$ cat src/rtl/uart_sched_pkg.sv
// Shared types and helpers for the uart transmit scheduler.
// The header byte carries a fixed marker nibble above the granted channel id.
package uart_sched_pkg;

  typedef enum logic [2:0] {
    IDLE    = 3'd0,
    HDR     = 3'd1,
    DATA    = 3'd2,
    WAIT_TX = 3'd3,
    GAP     = 3'd4
  } state_t;

  localparam logic [3:0] HDR_MARK = 4'hA;

  function automatic logic [7:0] hdr_byte(input logic [3:0] id);
    return {HDR_MARK, id};
  endfunction

endpackage

$ cat src/rtl/rr_arbiter.sv
// Combinational round-robin pick: first requester strictly after ptr, with wrap.
module rr_arbiter #(
  parameter int unsigned N  = 4,
  parameter int unsigned IW = (N > 1) ? $clog2(N) : 1
) (
  input  logic [N-1:0]  req,
  input  logic [IW-1:0] ptr,
  input  logic          en,
  output logic [IW-1:0] gnt_id,
  output logic          gnt_valid
);

  logic [IW-1:0] idx;

  always_comb begin
    gnt_id    = '0;
    gnt_valid = 1'b0;
    idx       = '0;
    if (en) begin
      for (int unsigned i = 1; i <= N; i++) begin
        idx = IW'((32'(ptr) + i) % N);
        if (!gnt_valid && req[idx]) begin
          gnt_valid = 1'b1;
          gnt_id    = idx;
        end
      end
    end
  end

endmodule

$ cat src/rtl/uart_tx_scheduler.sv
// Packet-granular round-robin sharing of one uart byte stream among N_SRC sources,
// with optional channel header, burst truncation at MAX_PKT and a post-transmit idle gap.
module uart_tx_scheduler
  import uart_sched_pkg::*;
#(
  parameter int unsigned N_SRC      = 4,
  parameter int unsigned MAX_PKT    = 64,
  parameter int unsigned GAP_CYCLES = 16,
  parameter int unsigned HDR_EN     = 1
) (
  input  logic               clk,
  input  logic               rst,
  input  logic [8*N_SRC-1:0] s_axis_tdata,
  input  logic [N_SRC-1:0]   s_axis_tvalid,
  input  logic [N_SRC-1:0]   s_axis_tlast,
  output logic [N_SRC-1:0]   s_axis_tready,
  output logic [7:0]         m_axis_tdata,
  output logic               m_axis_tvalid,
  input  logic               m_axis_tready,
  input  logic               tx_busy,
  output logic [3:0]         grant_id,
  output logic               active,
  output logic               trunc_pulse
);

  localparam int unsigned IW = (N_SRC > 1) ? $clog2(N_SRC) : 1;

  state_t        state_q, state_d;
  logic [IW-1:0] ptr_q, ptr_d;
  logic [IW-1:0] grant_q, grant_d;
  logic [7:0]    cnt_q, cnt_d;
  logic [15:0]   gap_q, gap_d;
  logic          armed_q, armed_d;
  logic          active_q;
  logic          trunc_q, trunc_d;

  logic [IW-1:0] arb_id;
  logic          arb_valid;
  logic [7:0]    sel_data;
  logic          sel_valid;
  logic          sel_last;

  rr_arbiter #(
    .N  (N_SRC),
    .IW (IW)
  ) u_arb (
    .req       (s_axis_tvalid),
    .ptr       (ptr_q),
    .en        (state_q == IDLE),
    .gnt_id    (arb_id),
    .gnt_valid (arb_valid)
  );

  assign sel_data  = s_axis_tdata[{grant_q, 3'b000} +: 8];
  assign sel_valid = s_axis_tvalid[grant_q];
  assign sel_last  = s_axis_tlast[grant_q];

  assign grant_id    = 4'(grant_q);
  assign active      = active_q;
  assign trunc_pulse = trunc_q;

  always_ff @(posedge clk or posedge rst) begin
    if (rst) begin
      state_q  <= IDLE;
      ptr_q    <= IW'(N_SRC - 1);
      grant_q  <= '0;
      cnt_q    <= '0;
      gap_q    <= '0;
      armed_q  <= 1'b0;
      active_q <= 1'b0;
      trunc_q  <= 1'b0;
    end else begin
      state_q  <= state_d;
      ptr_q    <= ptr_d;
      grant_q  <= grant_d;
      cnt_q    <= cnt_d;
      gap_q    <= gap_d;
      armed_q  <= armed_d;
      active_q <= (state_d != IDLE);
      trunc_q  <= trunc_d;
    end
  end

  // Next state plus the combinational stream path; DATA is a zero-latency pass-through.
  always_comb begin
    state_d       = state_q;
    ptr_d         = ptr_q;
    grant_d       = grant_q;
    cnt_d         = cnt_q;
    gap_d         = gap_q;
    armed_d       = armed_q;
    trunc_d       = 1'b0;
    m_axis_tvalid = 1'b0;
    m_axis_tdata  = '0;
    s_axis_tready = '0;

    unique case (state_q)
      IDLE: begin
        if (arb_valid) begin
          grant_d = arb_id;
          ptr_d   = arb_id;
          cnt_d   = '0;
          state_d = (HDR_EN != 0) ? HDR : DATA;
        end
      end

      HDR: begin
        m_axis_tvalid = 1'b1;
        m_axis_tdata  = hdr_byte(4'(grant_q));
        if (m_axis_tready) begin
          state_d = DATA;
        end
      end

      DATA: begin
        m_axis_tvalid          = sel_valid;
        m_axis_tdata           = sel_data;
        s_axis_tready[grant_q] = m_axis_tready;
        if (sel_valid && m_axis_tready) begin
          cnt_d = cnt_q + 8'd1;
          if (sel_last) begin
            state_d = WAIT_TX;
            cnt_d   = '0;
            armed_d = 1'b0;
          end else if (cnt_q + 8'd1 == 8'(MAX_PKT)) begin
            state_d = WAIT_TX;
            cnt_d   = '0;
            armed_d = 1'b0;
            trunc_d = 1'b1;
          end
        end
      end

      // First cycle only arms, so the uart has had a cycle to raise tx_busy.
      WAIT_TX: begin
        if (!armed_q) begin
          armed_d = 1'b1;
        end else if (!tx_busy) begin
          armed_d = 1'b0;
          if (GAP_CYCLES == 0) begin
            state_d = IDLE;
          end else begin
            gap_d   = 16'(GAP_CYCLES);
            state_d = GAP;
          end
        end
      end

      GAP: begin
        gap_d = gap_q - 16'd1;
        if (gap_q <= 16'd1) begin
          gap_d   = '0;
          state_d = IDLE;
        end
      end

      default: begin
        state_d = IDLE;
      end
    endcase
  end

endmodule
$ cat config.mk
export PLATFORM = asap7
export DESIGN_NAME = uart_tx_scheduler
export DESIGN_NICKNAME = d
export VERILOG_FILES = /design/src/rtl/uart_sched_pkg.sv /design/src/rtl/rr_arbiter.sv /design/src/rtl/uart_tx_scheduler.sv
export SDC_FILE = /design/constraint.sdc
export NUM_CORES = 1
export LEC_CHECK = 0
export ABC_CLOCK_PERIOD_IN_PS = 1227
export BUFFER_PORTS_ARGS = -buffer_cell BUFx2_ASAP7_75t_R
export CAP_MARGIN = 15
export CORE_ASPECT_RATIO = 0.8
export CORE_MARGIN = 1
export CORE_UTILIZATION = 38
export CORNER = WC
export DETAILED_ROUTE_END_ITERATION = 12
export GPL_TIMING_DRIVEN = 1
export PLACE_DENSITY_LB_ADDON = 0.1
export SYNTH_ARGS = -nofsm -noshare
export SYNTH_HDL_FRONTEND = slang
export SYNTH_SLANG_ARGS = --single-unit
$ cat constraint.sdc
# times in ps, capacitances in fF
create_clock -name clk -period 1227 [get_ports clk]
set_clock_uncertainty 5 [all_clocks]
set_input_delay 0 -clock clk [delete_from_list [all_inputs] [get_ports clk]]
set_output_delay 0 -clock clk [all_outputs]
set_load 2 [all_outputs]
* Word-level counts from Yosys, hierarchy flattened
Index checks and enable logic that the tools add are counted.
Widths: inputs -> output; s select.
** Word-level totals
- Bits in registers :: 34
- Output and inout bits :: 19
- Logic and storage cells :: 107
** Cells by class
- Add/sub/neg operators :: 6
- Magnitude comparators :: 7
- Equal/unequal tests :: 10
- Shift-type cells :: 1
- Mux-type cells :: 57
- Bitwise logic cells :: 1
- Reduce and logical (&&, ||, !) cells :: 17
** Operator list (number)
- $mux 16 :: 3
- $mux 8 :: 4
- $pmux 16 s2 :: 1
- $pmux 8 s2 :: 2
- $shiftx 32x6->8 :: 1
- $mux 1 :: 24
- $mux 3 :: 8
- $le 16x1->1 const B :: 1
- $sub 16x1->16 const B :: 1
- $lt 2x3->1 const B :: 5
- $pmux 3 s5 :: 1
- $bmux 1 s2 :: 6
- $reduce_and 3->1 :: 3
- $add 8x1->8 const B :: 1
- $eq 8x7->1 const B :: 1
- $mux 2 :: 4
- $ne 2x2->1 const B :: 4
- $eq 3x2->1 const B :: 2
- $reduce_bool 2->1 :: 3
- $logic_and 1x1->1 :: 5
- $add 2x1->2 const B :: 2
- $add 2x2->2 const B :: 2
- $and 4x4->4 :: 1
- $mux 4 :: 1
- other kinds (10) :: 13

* Logic depth before layout (Yosys ltp)
Gate-level depths: netlist of run 1.
- Depth after elaboration :: 20
- Mapped depth :: 8

* Hierarchy
A second synthesis of run 1 with hierarchy kept.
** Unflattened totals
- Cell total of the unflattened synthesis :: 308
- Area total of the unflattened synthesis :: 38.039 um2
** Modules (own cells, without submodules)
- uart_tx_scheduler :: instances 1, cells each 290, area each 36.421 um2, sequential area each 12.889 um2
- rr_arbiter :: instances 1, cells each 18, area each 1.618 um2, sequential area each 0.000 um2

* Worst setup path before layout of run 1
No wires, ideal clock.
- Path type :: register -> register
- Start :: reg grant_q[1]
- End :: reg cnt_q[1]
- Arrival :: 407.9 ps
- Path slack :: 803.2 ps
- Cell stages (with the launch flop) :: 9
- Path buffers :: 3
- Cell sequence :: DFFASRHQNx1 > BUFx6f > NAND2x1 > OA211x2 > OR3x1 > BUFx6f > AO32x1 > AO32x1 > BUFx3
** Between the ends
- Cells in the longest elaborated chain, start to end :: 5
- Elaborated cells between the ends (all ways) :: 10
** RTL lines
- start: declaration :: RTL line uart_tx_scheduler.sv:30 : logic [IW-1:0] grant_q, grant_d;
- start signal: assignment :: RTL line uart_tx_scheduler.sv:75 : grant_q <= grant_d;
- $bmux 1 s2 (on tied branches) :: RTL line uart_tx_scheduler.sv:56, uart_tx_scheduler.sv:55
- $mux 1 (on tied branches) :: RTL line uart_tx_scheduler.sv:56, uart_tx_scheduler.sv:55
- $mux 8 or $logic_and 1x1->1 (tied branches) :: RTL line uart_tx_scheduler.sv:121, uart_tx_scheduler.sv:119
- $mux 8 or $ne 2x2->1 (tied branches)
- $pmux 8 s2 or $reduce_and 3->1 (tied branches)
- end signal: assignment :: RTL line uart_tx_scheduler.sv:76 : cnt_q <= cnt_d;
- end: declaration :: RTL line uart_tx_scheduler.sv:31 : logic [7:0] cnt_q, cnt_d;
Several ways; a longest one is shown, not always the timed one. The select of a mux whose other input is x is not followed.
A chain may end at the register's enable or synchronous reset.

* Worst setup path in the final report of run 1
- Start :: reg grant_q[0]
- End :: reg trunc_q (netlist: trunc_pulse)
** Between the ends
- Cells in the longest elaborated chain, start to end :: 5
- Elaborated cells between the ends (all ways) :: 8
** RTL lines
- $bmux 1 s2 (on tied branches) :: RTL line uart_tx_scheduler.sv:56, uart_tx_scheduler.sv:55
- $mux 1 (on tied branches) :: RTL line uart_tx_scheduler.sv:56, uart_tx_scheduler.sv:55
- $mux 1 or $logic_and 1x1->1 (tied branches) :: RTL line uart_tx_scheduler.sv:121, uart_tx_scheduler.sv:119
- $mux 1 (*) :: RTL line uart_tx_scheduler.sv:119 : if (sel_valid && m_axis_tready) begin
- $mux 1 (*) :: RTL line uart_tx_scheduler.sv:97 : unique case (state_q)
- via trunc_d :: RTL line uart_tx_scheduler.sv:35 : logic trunc_q, trunc_d;
- end signal: assignment :: RTL line uart_tx_scheduler.sv:80 : trunc_q <= trunc_d;
- end: declaration :: RTL line uart_tx_scheduler.sv:35
Mark *: on every way through the listed nets, which the timed path passes. The rest lies on a longest branch. The select of a mux whose other input is x is not followed.

==> results of run 1 <==
==> power breakdown <==
part	internal [mW]	switching, mW	total (mW)
Combinational	0.0457	0.0433	0.0894
Sequential	0.0319	0.00918	0.0412
Clock	0.00842	0.00898	0.0174
==> registers in the layout, indices dropped and copies added, names as in the netlist <==
signal / flops
armed_q: 1
ptr_q: 2
gap_q: 16
grant_q: 2
state_q: 3
trunc_pulse: 1
cnt_q: 8
active: 1
==> worst register-to-register path: cells and delay by family (launching register included) <==
kind                   cells  stage delay, ps
AOI/OAI and AO/OA          1              96
DFF                        1             149
and+or+nand+nor            2             153
buffers and inverters      2             155
==> through the flow <==
stage	utilization	area (um2)
floorplan	-	38.78
global placement	0.4490	42.73
detailed placement	0.4490	42.73
CTS	0.4631	44.08
global route	0.4631	44.08
finish	0.4631	44.08
==> how the worst min path moves through the flow <==
stage                        startpoint          endpoint  slack (ps)  cells after the start
after detailed placement            rst         gap_q[13]          66                      2
after CTS                       tx_busy           armed_q           7                      4
after floorplan           m_axis_tready  s_axis_tready[0]          23                      1
after global routing            tx_busy           armed_q           6                      4
final                           tx_busy           armed_q           9                      4
after global placement              rst         gap_q[13]          67                      2
==> cell families (layout without fill, tap and decap cells) <==
logic type / Yosys count / count (layout) / share of synthesized area
buf+inv: 62 / 108 / 0.1013
compound gates: 86 / 86 / 0.2432
flops: 34 / 34 / 0.3456
xor+xnor: 8 / 8 / 0.03440
simple gates: 112 / 112 / 0.2733
other cells: 2 / 36 / 0.002346
==> what timing repair did <==
item,in CTS,in global routing
hold buffers,7,0
setup endpoints to repair,0,0
hold endpoints to repair,36,0
==> layout by cell type, fill, tap and decap left out, types with 5 or more instances in the layout <==
cell type	count
AO32x1	15
INVx1	31
NAND2x1	12
XNOR2x2	7
DFFASRHQNx1	34
NOR2x1	12
OA211x2	18
TIEHIx1	34
AND4x1	11
BUFx2	68
OA21x2	8
AO21x1	35
OR3x1	11
BUFx4	5
AND2x2	30
OR2x2	14
AND3x1	15
==> metal layers <==
layer | part of all wire | up-vias | wire length [um] | GRT usage
M6 | 0 | 0 | 0 | 0
M5 | 0.040 | 0 | 32 | 0.02205
M4 | 0.087 | 41 | 69 | 0.02258
M2 | 0.46 | 1595 | 362 | 0.1773
M3 | 0.42 | 147 | 330 | 0.1185
M7 | 0 | - | 0 | 0
M1 | - | 1168 | - | -
==> area by class of cell <==
| cell class | count | share of cell area |
|---|---|---|
| Tap cell | 64 | 0.04234 |
| Tie cell | 36 | 0.03573 |
| Inverter | 32 | 0.03209 |
| Clock inverter | 2 | 0.003308 |
| Clock buffer | 6 | 0.01555 |
| Sequential cell | 34 | 0.2924 |
| Multi-Input combinational cell | 206 | 0.4661 |
| Timing Repair Buffer | 68 | 0.1125 |
==> metrics.cfg, run 1 <==
[finish]
final_nets = 427
n_fill_cell = 538
drive_gt1_frac = 0.4036
n_antenna_cell = 0
layout.cells.non_filler = 448
area_growth_pct = 18.18
multi_input_comb_area_um2 = 20.54
layout.area.seq_um2 = 12.89

[timing]
min_period_ps = 584.4
maxSlewViolCount = 0
hold_ws_ps = 8.928
relSlewSlack = 0.2725
grt_setup_unrepaired = no
tns_ps = 0
fin_ws_ps = 642.6
setup_violations = 0
worstMarginPinSlew_ps = 232.8
period_share = 0.4763
fmax_ghz = 1.711
hold_violations = 0

[critical_path]
cp-end-kind = register
crit_chain = INVx1, OA211x2, OR3x1, INVx1, AND4x1
start_kind = register
r2r-end = trunc_pulse
path_buf_inv = 2
cp.arrival_ps = 633
timing.rr.start = grant_q[0]
slowest_delay_ps = 149
crit_family = simple AND/OR/NAND/NOR gates
rrSetupSlack_ps = 643
worstSetupPathType = register to register
crit_cells = 5
worstPathMaxFanout = 15
cp.required_ps = 1275
crit_slowest_cell = DFFASRHQNx1
r2r_cells = 5
critPathLaunch = grant_q[0]
path_common_cell = INVx1
crit_end = trunc_pulse

[grt]
grt_max_degree = 35
first_global_vias = 2792
grt_pass1_wl_mm = 1.285
grt_usage = 0.06879
gr-total-overflow = 0

[synthesis]
synth_seq_cells = 34
synth_top_area_frac = 0.3456
netlist_top_cells_area = DFFASRHQNx1, AO21x1, AND2x2, OA211x2, BUFx2
yosysMostFrequentCell = AO21x1
yosys-top-cells-count = AO21x1, DFFASRHQNx1, INVx1, AND2x2, BUFx2
ys_warn_count = 1
synth_ff_type = DFFASRHQNx1
avgSynthCellArea_um2 = 0.1227
async_flop_share = 1.000
synth.distinct_cells = 29
yosysTopAreaCell = DFFASRHQNx1
syn_inst = 304
syn_area_um2 = 37.30
ys_seq_area_frac = 0.3456

[placed_design]
pre_cts_ws_ps = 646.6
port_buffers = 60
dp_hpwl_um = 586.5
globalplace.congestion = 0.5146
dp_cells = 433

[drt]
totalWireLength_um = 794
via_count = 2951
drt_iter0_markers = 62
first_pass_iters = 3
drc = 0
wl_per_cell_um = 1.772
detail-route-antenna-nets = 0
drt-vias-per-instance = 6.587

[cts]
cts.reportedPaths.clkPinSlew_ps = 32
root_buffer = BUFx4
cts.sinks = 34
htreeDepth = 2
cts_tree = done
clockBufferDepth = 2
post-cts-setup-buffer-count = 0
cts_resized = 0
clock_latency_ps = 81
numCtsBuffers = 5

[floorplanning]
dieArea_um2 = 142.0
start_util = 0.3919
dieHeight_um = 10.86
ios = 63
core-area_um2 = 95.18
rows = 32
die_w_um = 13.08

[power]
total_power_mw = 0.1480
p_leak_nw = 452.2
vdd.ir_drop.worst_mv = 1.151
cellPowerDensity_mw_per_mm2 = 3358

[status]
status = complete, no violations

[hold_path]
hold_path.class = input port to register

[flow_run]
maxCapViolCount = 0

No activity file was read; power rests on OpenSTA's default activity.
==> run 2, diff against run 1 <==
--- a/config.mk
+++ b/config.mk
@@ -5,7 +5,8 @@
 export SDC_FILE = /design/constraint.sdc
 export NUM_CORES = 1
 export LEC_CHECK = 0
-export ABC_CLOCK_PERIOD_IN_PS = 1227
+export ABC_AREA = 1
+export ABC_CLOCK_PERIOD_IN_PS = 510
 export BUFFER_PORTS_ARGS = -buffer_cell BUFx2_ASAP7_75t_R
 export CAP_MARGIN = 15
 export CORE_ASPECT_RATIO = 0.8
==> constraint.sdc (replaced) <==
# times in ps, capacitances in fF
create_clock -name clk -period 510 [get_ports clk]
set_clock_uncertainty 5 [all_clocks]
set_input_delay 0 -clock clk [delete_from_list [all_inputs] [get_ports clk]]
set_output_delay 0 -clock clk [all_outputs]
set_load 2 [all_outputs]
==> metrics.cfg, run 2 <==
[status]
status = complete, no violations  ; unchanged

[drt]
via_count = 2983  ; was 2951
drt-vias-per-instance = 6.075  ; was 6.587
detail-route-antenna-nets = 0  ; unchanged
first_pass_iters = 2  ; was 3
wl_per_cell_um = 1.617  ; was 1.772 um
drt_iter0_markers = 27  ; was 62
drc = 0  ; unchanged
totalWireLength_um = 794  ; unchanged

[hold_path]
hold_path.class = input port to register  ; unchanged
holdPathEnd = state_q[2]  ; was armed_q
whs_path_depth = 5  ; was 4
min_from = tx_busy  ; unchanged

[cts]
cts.sinks = 34  ; unchanged
numCtsBuffers = 5  ; unchanged
root_buffer = BUFx4  ; unchanged
clockBufferDepth = 2  ; unchanged
cts.reportedPaths.clkPinSlew_ps = 31  ; was 32 ps
post-cts-setup-buffer-count = 0  ; unchanged
htreeDepth = 2  ; unchanged
cts_tree = done  ; unchanged
clock_latency_ps = 80  ; was 81 ps
cts_resized = 0  ; unchanged

[synthesis]
synth_top_area_frac = 0.3153  ; was 0.3456
async_flop_share = 1.000  ; unchanged
syn_area_um2 = 40.88  ; was 37.30 um2
ys_seq_area_frac = 0.3153  ; was 0.3456
ys_warn_count = 1  ; unchanged
syn_inst = 313  ; was 304
yosys-top-cells-count = INVx1, NAND2x1, DFFASRHQNx1, NOR2x1, OAI21x1  ; was AO21x1, DFFASRHQNx1, INVx1, AND2x2, BUFx2
synth.distinct_cells = 35  ; was 29
avgSynthCellArea_um2 = 0.1306  ; was 0.1227 um2
yosysTopAreaCell = DFFASRHQNx1  ; unchanged
synth_ff_type = DFFASRHQNx1  ; unchanged
synth_seq_cells = 34  ; unchanged
yosysMostFrequentCell = INVx1  ; was AO21x1
netlist_top_cells_area = DFFASRHQNx1, NAND2x1, OAI21x1, NOR2x1, INVx1  ; was DFFASRHQNx1, AO21x1, AND2x2, OA211x2, BUFx2

[finish]
final_util = 0.4714  ; was 0.4631
n_antenna_cell = 0  ; unchanged
n_fill_cell = 626  ; was 538
area_growth_pct = 22.33  ; was 18.18%
largest_register_ffs = 16  ; unchanged
layout.area.seq_um2 = 12.89  ; unchanged
regMostFlops = gap_q  ; unchanged
top_regs = gap_q x16, cnt_q x8, state_q x3  ; unchanged
final_nets = 466  ; was 427
multi_input_comb_area_um2 = 24.65  ; was 20.54 um2
layout_commonest_cell = BUFx2  ; unchanged
fin_area_um2 = 50.01  ; was 44.08 um2
final_cell_mix = BUFx2, INVx1, NAND2x1, DFFASRHQNx1, TIEHIx1  ; was BUFx2, AO21x1, DFFASRHQNx1, TIEHIx1, INVx1
drive_gt1_frac = 0.3262  ; was 0.4036

[power]
clockPowerShare = 0.103  ; was 0.118
p_switching_mw = 0.2274  ; was 0.06149 mW
p_leak_nw = 512.1  ; was 452.2 nW
cellPowerDensity_mw_per_mm2 = 9247  ; was 3358 mW/mm2
vdd.ir_drop.worst_mv = 2.103  ; was 1.151 mV
intPower_mw = 0.2345  ; was 0.08608 mW
seqPwrFrac = 0.235  ; was 0.278
p_comb_frac = 0.662  ; was 0.604
total_power_mw = 0.4625  ; was 0.1480 mW
p_sw_frac = 0.4918  ; was 0.4154

[timing]
tns_ps = 0  ; unchanged
min_period_ps = 482.7
maxSlewViolCount = 0  ; unchanged
period_share = 0.9465
grt_setup_unrepaired = no  ; unchanged
relSlewSlack = 0.5310  ; was 0.2725
setup_violations = 0  ; unchanged
worstMarginPinSlew_ps = 150.1  ; was 232.8 ps
hold_violations = 0  ; unchanged
fmax_ghz = 2.072
fin_ws_ps = 27.29  ; was 642.6 ps

[grt]
busiest_layer = M2  ; unchanged
gr-usage-m3 = 0.1179  ; was 0.1185
gr-total-overflow = 0  ; unchanged
use_m2 = 0.1726  ; was 0.1773
grt_usage = 0.06836  ; was 0.06879
first_global_vias = 2843  ; was 2792
grtUsagem4 = 0.02462  ; was 0.02258
grt_max_degree = 22  ; was 35
grt_pass1_wl_mm = 1.324  ; was 1.285 mm

[critical_path]
crit_chain = NOR2x1, BUFx2, AO22x1, AOI221x1, OAI22x1, BUFx2  ; was INVx1, OA211x2, OR3x1, INVx1, AND4x1
start_kind = register  ; unchanged
crit_slowest_cell = DFFASRHQNx1  ; unchanged
cp.arrival_ps = 478  ; was 633 ps
r2r_cells = 8  ; was 5
slowest_delay_ps = 140  ; was 149 ps
cp-end-kind = output port  ; was register
worstPathMaxFanout = 9  ; was 15
cp.required_ps = 505  ; was 1275 ps
path_buf_inv = 2  ; unchanged
r2r-end = cnt_q[4]  ; was trunc_pulse
crit_family = flip-flops  ; was simple AND/OR/NAND/NOR gates
rrSetupSlack_ps = 33  ; was 643 ps
timing.rr.start = grant_q[0]  ; unchanged
path_common_cell = BUFx2  ; was INVx1
worstSetupPathType = register to output port  ; was register to register

[floorplanning]
ios = 63  ; unchanged
dieArea_um2 = 153.3  ; was 142.0 um2
dieHeight_um = 11.28  ; was 10.86 um
core-area_um2 = 106.1  ; was 95.18 um2
rows = 34  ; was 32
start_util = 0.3854  ; was 0.3919
die_w_um = 13.60  ; was 13.08 um

[placed_design]
globalplace.congestion = 0.5539  ; was 0.5146
dp_hpwl_um = 653.9  ; was 586.5 um
pre_cts_ws_ps = 35.45  ; was 646.6 ps
dpl-instance-area_um2 = 48.46  ; was 42.73 um2
port_buffers = 60  ; unchanged

[flow_run]
maxCapViolCount = 0  ; unchanged

==> run 2: cell types whose count changed after synthesis, moves of 15 or more <==
cell / delta
NAND2x1: +28
AO21x1: -27
AND2x2: -22
OAI21x1: +21
BUFx2: -20
NOR2x1: +20
OA211x2: -18
AO32x1: -15
==> run 2: logic make-up after synthesis <==
group,count (synthesis),synth area share
other,2,0.002140
flip-flops,34,0.3153
AO/OA/AOI/OAI,79,0.2354
buffers and inverters,57,0.07953
XOR/XNOR,12,0.04708
AND/OR/NAND/NOR,129,0.3206
==> run 2: metal layers <==
metal	wire, um	vias to the layer above
M6	0	0
M7	0	-
M3	342	123
M2	365	1605
M5	35	0
M4	51	51
M1	-	1204
==> run 2: timing repair <==
item	CTS	global route
setup endpoints to repair	0	0
hold buffers	8	0
hold endpoints to repair	19	0
==> run 2: worst max path at each step <==
stage / startpoint / to / depth (start not counted)
after floorplan: gap_q[9] / gap_q[10] / 9
final: grant_q[0] / m_axis_tdata[1] / 6
after global placement: gap_q[10] / gap_q[10] / 9
after CTS: grant_q[0] / m_axis_tdata[0] / 6
after global routing: grant_q[0] / m_axis_tdata[0] / 6
after detailed placement: grant_q[0] / cnt_q[4] / 8
==> run 2: worst register-to-register path, delay by kind of cell, from the launching register on <==
family,cells,stage delay (ps)
and+or+nand+nor,4,180
AOI/OAI and AO/OA,3,86
buffers and inverters,1,34
DFF,1,140
==> run 2: layout make-up <==
class                      instances  area share
multi-input combinational        220      0.4930
sequential                        34      0.2577
inverter                          46     0.04344
tap                               68     0.03965
tie                               36     0.03149
timing repair buffer              79      0.1155
clock buffer                       8     0.01924
==> run 2: per-stage QoR <==
stage / hold WS (ps) / instances
floorplan: -3.049 / 347
global placement: 26.23 / 475
detailed placement: 26.45 / 475
CTS: 5.284 / 491
global route: 8.307 / 491
finish: 7.146 / 491
==> run 2: power by group through the flow <==
| stage | registers [mW] | clock network [mW] | logic [mW] |
|---|---|---|---|
| 2_1_floorplan | 0.104 | 0 | 0.271 |
| 3_3_place_gp | 0.110 | 0 | 0.307 |
| 3_5_place_dp | 0.110 | 0 | 0.307 |
| 4_1_cts | 0.109 | 0.0485 | 0.309 |
| 5_1_grt | 0.111 | 0.0504 | 0.324 |
| 6_report | 0.109 | 0.0475 | 0.306 |
==> run 3, diff against run 2 <==
--- a/config.mk
+++ b/config.mk
@@ -18,4 +18,6 @@
 export PLACE_DENSITY_LB_ADDON = 0.1
 export SYNTH_ARGS = -nofsm -noshare
 export SYNTH_HDL_FRONTEND = slang
+export SYNTH_HIERARCHICAL = 1
+export SYNTH_MINIMUM_KEEP_SIZE = 0
 export SYNTH_SLANG_ARGS = --single-unit
==> metrics.cfg, run 3 <==
[critical_path]
worstSetupPathType = register to output port  ; unchanged
cp.arrival_ps = 483  ; was 478 ps
timing.rr.start = ptr_q[0]  ; was grant_q[0]
critPathLaunch = grant_q[0]  ; unchanged
crit_end = m_axis_tdata[1]  ; unchanged
cp.required_ps = 505  ; about the same
cp-end-kind = output port  ; unchanged
r2r_cells = 13  ; was 8
r2r-end = cnt_q[1]  ; was cnt_q[4]
worstPathMaxFanout = 10  ; was 9
rrSetupSlack_ps = 22  ; was 33 ps
start_kind = register  ; unchanged

[timing]
setup_violations = 0  ; unchanged
worstMarginPinSlew_ps = 149.0  ; was 150.1 ps
grt_setup_unrepaired = no  ; unchanged
min_period_ps = 488.0  ; was 482.7 ps
tns_ps = 0  ; unchanged
period_share = 0.9569  ; was 0.9465
fmax_ghz = 2.049  ; was 2.072 GHz
relSlewSlack = 0.5342  ; was 0.5310
maxSlewViolCount = 0  ; unchanged
hold_violations = 0  ; unchanged

[synthesis]
async_flop_share = 1.000  ; unchanged
synth_comb_area_leader = simple AND/OR/NAND/NOR gates  ; unchanged
synth_top_area_frac = 0.2996  ; was 0.3153
synthAdderAreaFrac = 0  ; unchanged
synth_ff_type = DFFASRHQNx1  ; unchanged
yosysTopAreaCell = DFFASRHQNx1  ; unchanged
netlist_top_cells_area = DFFASRHQNx1, NAND2x1, OAI21x1, NOR2x1, XOR2x2  ; was DFFASRHQNx1, NAND2x1, OAI21x1, NOR2x1, INVx1
ys_warn_count = 33  ; was 1
yosys-top-cells-count = NAND2x1, INVx1, NOR2x1, DFFASRHQNx1, OAI21x1  ; was INVx1, NAND2x1, DFFASRHQNx1, NOR2x1, OAI21x1
synth_compound_gate_area_share = 0.2318  ; was 0.2354
avgSynthCellArea_um2 = 0.1292  ; was 0.1306 um2
synth-xor-area-share = 0.05591  ; was 0.04708
synth.distinct_cells = 38  ; was 35
ys_seq_area_frac = 0.2996  ; was 0.3153
synth_seq_cells = 34  ; unchanged
yosysMostFrequentCell = NAND2x1  ; was INVx1
syn_inst = 333  ; was 313
yosys.area_share.simple = 0.3090  ; was 0.3206
syn_area_um2 = 43.03  ; was 40.88 um2

[hold_path]
min_from = tx_busy  ; unchanged
hold_path.class = input port to register  ; unchanged

[drt]
drt-vias-per-instance = 6.047  ; was 6.075
wl_m2_um = 342  ; was 365 um
via_count = 3108  ; was 2983
first_pass_iters = 2  ; unchanged
detail-route-antenna-nets = 0  ; unchanged
m3WireLength_um = 379  ; was 342 um
drt_iter0_markers = 51  ; was 27
drc = 0  ; unchanged
wl_m4_um = 47  ; was 51 um
wl_per_cell_um = 1.595  ; was 1.617 um
totalWireLength_um = 820  ; was 794 um

[finish]
layout_commonest_cell = BUFx2  ; unchanged
fin_area_um2 = 51.67  ; was 50.01 um2
largest_register_ffs = 16  ; unchanged
top_regs = gap_q x16, cnt_q x8, state_q x3  ; unchanged
regMostFlops = gap_q  ; unchanged
final_cell_mix = BUFx2, NAND2x1, INVx1, NOR2x1  ; was BUFx2, INVx1, NAND2x1, DFFASRHQNx1, TIEHIx1
layout.cells.non_filler = 514  ; was 491
final_nets = 490  ; was 466
drive_gt1_frac = 0.3453  ; was 0.3262
area_growth_pct = 20.09  ; was 22.33%
n_antenna_cell = 0  ; unchanged

[placed_design]
dpl-instance-area_um2 = 49.83  ; was 48.46 um2
dp_hpwl_um = 668  ; was 653.9 um
globalplace.congestion = 0.5247  ; was 0.5539
dp_cells = 492  ; was 475
port_buffers = 60  ; unchanged

[floorplanning]
ios = 63  ; unchanged
rows = 34  ; unchanged
core-area_um2 = 108.6  ; was 106.1 um2
die_w_um = 13.90  ; was 13.60 um
start_util = 0.3963  ; was 0.3854
dieHeight_um = 11.52  ; was 11.28 um
dieArea_um2 = 160.0  ; was 153.3 um2

[cts]
htreeDepth = 2  ; unchanged
root_buffer = BUFx4  ; unchanged
clockBufferDepth = 2  ; unchanged
cts_tree = done  ; unchanged
numCtsBuffers = 5  ; unchanged
clock_latency_ps = 79  ; was 80 ps
cts.reportedPaths.clkPinSlew_ps = 31  ; about the same
cts.sinks = 34  ; unchanged
cts_resized = 0  ; unchanged

[grt]
grt_max_degree = 23  ; was 22
gr-total-overflow = 0  ; unchanged
grt_usage = 0.06534  ; was 0.06836
first_global_vias = 3046  ; was 2843
grt_pass1_wl_mm = 1.358  ; was 1.324 mm

[power]
total_power_mw = 0.4125  ; was 0.4625 mW
cellPowerDensity_mw_per_mm2 = 7983  ; was 9247 mW/mm2
vdd.ir_drop.worst_mv = 1.903  ; was 2.103 mV
p_leak_nw = 540.8  ; was 512.1 nW

[status]
status = complete, no violations  ; unchanged

[flow_run]
maxCapViolCount = 0  ; unchanged

## run 3: cell count changes after synthesis, moves of 3 or more
| cell | change |
|---|---|
| AND3x1 | -3 |
| NAND2x1 | +5 |
| NOR2x2 | +3 |
| NOR3x1 | -3 |
| AOI21x1 | -4 |
| XOR2x2 | +4 |
| NOR2x1 | +3 |
| AO21x1 | +3 |
| OAI21x1 | +4 |
| BUFx12f | +4 |
## run 3: worst max-delay path: stages (launching register included)
cell         delay (ps)
DFFASRHQNx1         148
INVx4                33
NOR2x1               27
BUFx2                59
AO22x1               52
OAI21x1              24
OAI21x1              19
BUFx2                40
## run 3: timing repair
action,CTS,global route
hold buffers,8,0
endpoints found under the setup margin,0,6
endpoints found under the hold margin,18,0
setup buffers,0,7
## run 3: area by class of cell
type,instances,area (um2)
inverters,49,2.391
flip-flops and latches,34,12.89
multi-input cells,233,25.68
fillers,610,56.89
clock buffers,7,0.6561
tie cells,36,1.575
well taps,68,1.983
repair buffers,87,6.503
## run 3: cell families (layout without fill, tap and decap cells)
group                  after synthesis  in the layout
other                                2             36
flip-flops                          34             34
AND/OR/NAND/NOR                    135            135
buffers and inverters               64            143
AO/OA/AOI/OAI                       83             83
XOR/XNOR                            15             15
## run 3: worst min path at each step
stage / cells after the start / to
finish: 5 / state_q[2]
global route: 5 / state_q[2]
CTS: 5 / state_q[2]
detailed placement: 2 / cnt_q[5]
global placement: 2 / cnt_q[5]
floorplan: 2 / state_q[2]
## run 3: per-layer routing
metal,part of all wire,global-route usage
M2,0.42,0.1543
M3,0.46,0.1204
M4,0.057,0.01831
M5,0.062,0.02841
M6,0,0
M7,0,0
## run 3: power breakdown
part           switching [mW]  internal [mW]  total [mW]
logic                   0.154          0.121       0.276
registers              0.0247         0.0747      0.0994
clock network          0.0200         0.0168      0.0368
total                   0.199          0.213       0.413
## run 3: per-stage QoR
stage,setup slack [ps],hold WS (ps),util
global placement,18.74,23.70,0.4590
CTS,8.525,2.500,0.4705
floorplan,9.731,15.55,-
global route,2.077,3.745,0.4760
finish,21.99,5.026,0.4760
detailed placement,11.67,23.27,0.4590
